==> src/rtl/pipelined_ripple_adder_pkg.sv <==
// pipelined_ripple_adder_pkg
//   Shared types and helpers for the pipelined ripple-carry adder:
//   - res_tag_t       : 2-bit mod-3 residue tag carried alongside each beat
//   - RES_MAX_W       : widest value mod3() accepts
//   - mod3()          : mod-3 residue of the low n bits of a value
//   - stages_divide() : elaboration check that WIDTH splits evenly into STAGES
package pipelined_ripple_adder_pkg;

    typedef logic [1:0] res_tag_t;

    localparam int unsigned RES_MAX_W = 64;

    // 2^i mod 3 alternates 1, 2, 1, 2, ..., so the residue is a weighted bit sum.
    function automatic res_tag_t mod3(input logic [RES_MAX_W-1:0] x, input int unsigned n);
        int unsigned r;
        r = 0;
        for (int unsigned i = 0; i < RES_MAX_W; i++) begin
            if (i < n && x[i]) begin
                r = (r + (((i % 2) == 0) ? 1 : 2)) % 3;
            end
        end
        return res_tag_t'(r);
    endfunction

    function automatic bit stages_divide(input int width, input int stages);
        return (stages >= 1) && (width >= stages) && ((width % stages) == 0);
    endfunction

endpackage

==> src/rtl/pipelined_ripple_adder_ripple_slice.sv <==
// ripple_slice
//   Combinational W-bit full-adder chain.
//   a, b : slice operands     cin  : carry into bit 0
//   s    : slice sum          cout : carry out of bit W-1
module ripple_slice #(
    parameter int W = 4
) (
    input  logic [W-1:0] a,
    input  logic [W-1:0] b,
    input  logic         cin,
    output logic [W-1:0] s,
    output logic         cout
);

    logic [W:0] c;

    always_comb begin
        c    = '0;
        s    = '0;
        c[0] = cin;
        for (int unsigned i = 0; i < W; i++) begin
            s[i]   = a[i] ^ b[i] ^ c[i];
            c[i+1] = (a[i] & b[i]) | (c[i] & (a[i] ^ b[i]));
        end
    end

    assign cout = c[W];

endmodule

==> src/rtl/pipelined_ripple_adder.sv <==
// pipelined_ripple_adder
//   WIDTH-bit adder split into STAGES ripple slices with a register after
//   each slice; valid/ready on both sides with full backpressure.
//   clk, rst (sync, active-high)
//   a, b, cin, in_valid / in_ready     : operand beat input
//   sum, cout, out_valid / out_ready   : result output (registered)
//   res_err, res_err_sticky            : mod-3 residue mismatch flags
//   Optional feature: define RESIDUE_CHECK_EN to build the residue checker;
//   otherwise res_err and res_err_sticky are tied low.
module pipelined_ripple_adder
    import pipelined_ripple_adder_pkg::*;
#(
    parameter int WIDTH  = 16,
    parameter int STAGES = 4
) (
    input  logic             clk,
    input  logic             rst,
    input  logic [WIDTH-1:0] a,
    input  logic [WIDTH-1:0] b,
    input  logic             cin,
    input  logic             in_valid,
    output logic             in_ready,
    output logic [WIDTH-1:0] sum,
    output logic             cout,
    output logic             out_valid,
    input  logic             out_ready,
    output logic             res_err,
    output logic             res_err_sticky
);

    localparam int SLICE = WIDTH / STAGES;

    if (!stages_divide(WIDTH, STAGES)) begin : g_bad_cfg
        $error("pipelined_ripple_adder: WIDTH must be a positive multiple of STAGES");
    end

    logic                          advance;
    logic [STAGES:1]               vld_q;
    logic [STAGES:1]               carry_q;   // carry_q[k]: carry out of slice k-1
    logic [WIDTH-1:0]              ps_q  [1:STAGES];  // partial sum, low k*SLICE bits valid
    logic [WIDTH-1:0]              rem_a_q [1:STAGES]; // operand bits still to add, shifted down
    logic [WIDTH-1:0]              rem_b_q [1:STAGES];
    logic [STAGES-1:0][SLICE-1:0]  sl_a, sl_b, sl_s;
    logic [STAGES-1:0]             sl_ci, sl_co;

    assign advance   = !out_valid || out_ready;
    assign in_ready  = advance;
    assign out_valid = vld_q[STAGES];
    assign sum       = ps_q[STAGES];
    assign cout      = carry_q[STAGES];

    for (genvar k = 0; k < STAGES; k++) begin : g_slice
        if (k == 0) begin : g_first
            assign sl_a[k]  = a[SLICE-1:0];
            assign sl_b[k]  = b[SLICE-1:0];
            assign sl_ci[k] = cin;
        end else begin : g_rest
            assign sl_a[k]  = rem_a_q[k][SLICE-1:0];
            assign sl_b[k]  = rem_b_q[k][SLICE-1:0];
            assign sl_ci[k] = carry_q[k];
        end

        ripple_slice #(.W(SLICE)) u_slice (
            .a    (sl_a[k]),
            .b    (sl_b[k]),
            .cin  (sl_ci[k]),
            .s    (sl_s[k]),
            .cout (sl_co[k])
        );
    end

    always_ff @(posedge clk) begin
        if (rst) begin
            vld_q   <= '0;
            carry_q <= '0;
            for (int unsigned k = 1; k <= STAGES; k++) begin
                ps_q[k]    <= '0;
                rem_a_q[k] <= '0;
                rem_b_q[k] <= '0;
            end
        end else if (advance) begin
            vld_q[1]              <= in_valid;
            carry_q[1]            <= sl_co[0];
            ps_q[1]               <= '0;
            ps_q[1][SLICE-1:0]    <= sl_s[0];
            rem_a_q[1]            <= a >> SLICE;
            rem_b_q[1]            <= b >> SLICE;
            for (int unsigned k = 2; k <= STAGES; k++) begin
                vld_q[k]                        <= vld_q[k-1];
                carry_q[k]                      <= sl_co[k-1];
                ps_q[k]                         <= ps_q[k-1];
                ps_q[k][(k-1)*SLICE +: SLICE]   <= sl_s[k-1];
                rem_a_q[k]                      <= rem_a_q[k-1] >> SLICE;
                rem_b_q[k]                      <= rem_b_q[k-1] >> SLICE;
            end
        end
    end

`ifdef RESIDUE_CHECK_EN
    res_tag_t               tag_q [1:STAGES];
    res_tag_t               tag_in;
    logic [RES_MAX_W-1:0]   result_ext;

    assign tag_in = res_tag_t'((int'(mod3(RES_MAX_W'(a), WIDTH))
                               + int'(mod3(RES_MAX_W'(b), WIDTH))
                               + int'(cin)) % 3);
    assign result_ext = RES_MAX_W'({cout, sum});
    assign res_err    = out_valid && (mod3(result_ext, WIDTH + 1) != tag_q[STAGES]);

    always_ff @(posedge clk) begin
        if (rst) begin
            for (int unsigned k = 1; k <= STAGES; k++) begin
                tag_q[k] <= '0;
            end
        end else if (advance) begin
            tag_q[1] <= tag_in;
            for (int unsigned k = 2; k <= STAGES; k++) begin
                tag_q[k] <= tag_q[k-1];
            end
        end
    end

    always_ff @(posedge clk) begin
        if (rst) begin
            res_err_sticky <= 1'b0;
        end else if (res_err) begin
            res_err_sticky <= 1'b1;
        end
    end
`else
    assign res_err        = 1'b0;
    assign res_err_sticky = 1'b0;
`endif

endmodule

==> config.mk <==
export PLATFORM = asap7
export DESIGN_NAME = pipelined_ripple_adder
export DESIGN_NICKNAME = d
export VERILOG_FILES = /design/src/rtl/pipelined_ripple_adder_pkg.sv /design/src/rtl/pipelined_ripple_adder_ripple_slice.sv /design/src/rtl/pipelined_ripple_adder.sv
export SDC_FILE = /design/constraint.sdc
export NUM_CORES = 1
export LEC_CHECK = 0
export BUFFER_PORTS_ARGS = -buffer_cell BUFx2_ASAP7_75t_R
export CORE_ASPECT_RATIO = 0.75
export CORE_MARGIN = 0.5
export CORE_UTILIZATION = 23
export CORNER = TC
export DETAILED_ROUTE_END_ITERATION = 8
export GPL_ROUTABILITY_DRIVEN = 0
export GPL_TIMING_DRIVEN = 0
export MAX_ROUTING_LAYER = M5
export RECOVER_POWER = 50
export SYNTH_ARGS = -nofsm -noshare
export SYNTH_HDL_FRONTEND = slang
export SYNTH_SLANG_ARGS = --single-unit
==> constraint.sdc <==
# times in ps, capacitances in fF
create_clock -name clk -period 836 [get_ports clk]
set_input_delay 125.4 -clock clk [delete_from_list [all_inputs] [get_ports clk]]
set_output_delay 125.4 -clock clk [all_outputs]
set_load 1 [all_outputs]
==> results.toml <==
[die]
core_area_um2 = 294
start_util_pct = 23.2
rows = 55
die_area_um2 = 333
ios = 58
die_width_um = 20.9
fp.dieH_um = 15.9

[setup_path]
r2r-start = "carry_q[1]$_SDFFE_PP0P_"
cpLargestDelayFamily = "buffers and inverters"
r2r_cells = 10
cp-start-kind = "register"
slowest_stage = "DFFHQNx1"
path_max_fanout = 10
end_kind = "output pin"
cpPeakStageDelay_ps = 71
worstPathCellList = "BUFx2 -> BUFx2 -> INVx1 -> BUFx2"
cp_common_cell = "BUFx2"
crit_arrival_ps = 274
path_class = "reg -> out"
crit_buf_inv = 4
rrSetupSlack_ps = 505
cp.required_ps = 711
r2r_end = "ps_q[0][39]$_SDFFCE_PN0P_"

[power_and_ir_drop]
p_clk_share_pct = 28.5
p_sw_mw = 0.0763
comb_power_share_pct = 17.5
power.density_nw_per_um2 = 3710
leakagePower_nw = 60.0
switching_share_pct = 27.0
ir_drop_mv = 0.973
intPower_mw = 0.206
seqPwrFrac_pct = 54.0

[logic_synthesis]
synth_area_leaders = "DFFHQNx1, AOI211x1, OA21x2, FAx1, BUFx6f"
ys_types = 14
ys_seq_area_share_pct = 41.0
synth-simple-area-share_pct = 3.41
synth_comb_area_leader = "compound AO/OA/AOI/OAI gates"
synthXorXnorAreaFrac_pct = 0
synth_compound_area_share_pct = 37.1
synth-seq-cells = 96
synth_cells = 450
syn_avg_cell_area_um2 = 0.152
synth_top_area_share_pct = 41.0
synthesis.area_um2 = 68.3
yosys_warnings = 5
synthAdderAreaFrac_pct = 4.78
yosysTopAreaCell = "DFFHQNx1"

[min_path]
min_path_type = "reg -> reg"
hold_path_depth = 1
hold_start = "vld_q[3]$_SDFFE_PP0P_"
min_to = "vld_q[4]$_SDFFE_PP0P_"

[global_route]
overflow = 0
grt_max_degree = 16
grt_pass1_vias = 3981
grt_use_total_pct = 6.38
grt_pass1_wl_mm = 2.02

[timing]
timing.fmax_ghz = 2.50
period_share_pct = 47.8
tightest_slew_ps = 67.2
slew_violations = 0
rsz0062_at_grt = "false"
fin_crit_ps = 399
worst_slew_margin_rel_pct = 79.0
skew_ps = 5.02
finalHoldViolations = 0
tns_ps = 0
finalSetupViolations = 0

[run_status]
run_status = "complete, no violations"

[routing]
drt_iter0_drc = 59
routed_wl_mm = 1.25
ant_nets = 0
viasPerCell = 6.36
wl_per_cell_um = 1.98
drc = 0
vias = 4008
drtPass1Iterations = 2

[layout]
multi_input_area_um2 = 30.9
mostFrequentLayoutCell = "BUFx2"
n_fill_cell = 1297
fin_area_um2 = 76.2
drive_gt1_share_pct = 38.7
antenna_cells = 0
post-route-util_pct = 25.9
final_cell_mix = "BUFx2, DFFHQNx1, OA21x2, AOI211x1, INVx1"
areaGrowthSynthToFinish_pct = 11.5
final_nets = 569
regArea_um2 = 28.0

[place]
dpl.hpwl_um = 973
portBuffers = 54
postPlaceCellArea_um2 = 75.5

[clock_tree]
cts_made_buffers = 9
clock_sinks = 96
cts_tree = "done"
clk_pin_slew_ps = 27
htree_levels = 3
cts_setup_buffers = 0
cts_root_buffer = "BUFx4"
cts.path.max_buffers = 2
cts_resized = 0
cts_hold_buf = 0
clkLatencyLatePin_ps = 67

[job]
drv_cap = 0
[state kept, by name, indices dropped and copies added, names as in the netlist]
signal and flops:
vld_q 4, rem_a_q 24, rem_b_q 24, carry_q 4
ps_q 40
[per-stage QoR]
step / total power [mW] / worst slack [ps] / std cells / hold WS, ps
after detailed placement: 0.209 / 454 / 615 / 56.6
after global routing: 0.292 / 418 / 630 / 55.9
final: 0.282 / 437 / 630 / 52.2
after CTS: 0.286 / 453 / 630 / 53.1
after floorplan: 0.198 / 505 / 451 / 54.2
after global placement: 0.209 / 456 / 615 / 56.2
[power by group through the flow]
stage / sequential [mW] / combinational [mW] / clock [mW]
final: 0.152 / 0.0495 / 0.0805
after floorplan: 0.157 / 0.0413 / 0
after global placement: 0.158 / 0.0508 / 0
after global routing: 0.153 / 0.0526 / 0.0864
after CTS: 0.153 / 0.0511 / 0.0821
after detailed placement: 0.158 / 0.0510 / 0
[cells by family (layout without fill, tap and decap cells)]
group / Yosys count / in the layout
AOI/OAI and AO/OA: 191 / 191
adders and majority gates: 16 / 16
buffers and inverters: 120 / 189
DFF: 96 / 96
other: 1 / 2
and+or+nand+nor: 26 / 26
[cells in the mapped netlist]
cell      count
AOI211x1     70
AOI21x1      26
BUFx12f       3
BUFx2        28
BUFx3         9
BUFx6f       22
DFFHQNx1     96
FAx1         16
INVx1        58
NOR2x2        1
OA21x2       70
OAI21x1      25
OR3x1        25
TIELOx1       1
[how the worst max path moves through the flow]
stage | slack (ps) | startpoint | cells past startpoint | endpoint
floorplan | 505 | b[0] | 9 | ps_q[0][19]$_SDFFCE_PN0P_
global placement | 456 | b[0] | 10 | ps_q[0][19]$_SDFFCE_PN0P_
finish | 437 | vld_q[4]$_SDFFE_PP0P_ | 4 | out_valid
global route | 418 | vld_q[4]$_SDFFE_PP0P_ | 4 | out_valid
CTS | 453 | vld_q[4]$_SDFFE_PP0P_ | 4 | out_valid
detailed placement | 454 | b[0] | 10 | ps_q[0][19]$_SDFFCE_PN0P_
[layout make-up]
cell class	count	share of cell area, %
Timing Repair Buffer	54	5.17
Tap cell	110	4.21
Inverter	58	3.33
Clock buffer	11	1.88
Clock inverter	4	0.421
Sequential cell	96	36.7
Tie cell	2	0.115
Buffer	62	7.62
Multi-Input combinational cell	233	40.5
[metal layers]
layer | wire length, µm | track usage (%) | vias to the layer above | part of all wire (%)
M7 | 0 | - | - | 0
M4 | 57 | 1.55 | 50 | 4.6
M3 | 538 | 8.59 | 130 | 43
M6 | 0 | - | 0 | 0
M2 | 610 | 12.5 | 2213 | 49
M5 | 38 | 1.46 | 0 | 3.1
M1 | - | - | 1615 | -
Note: power is estimated with default switching activity, not from simulation.
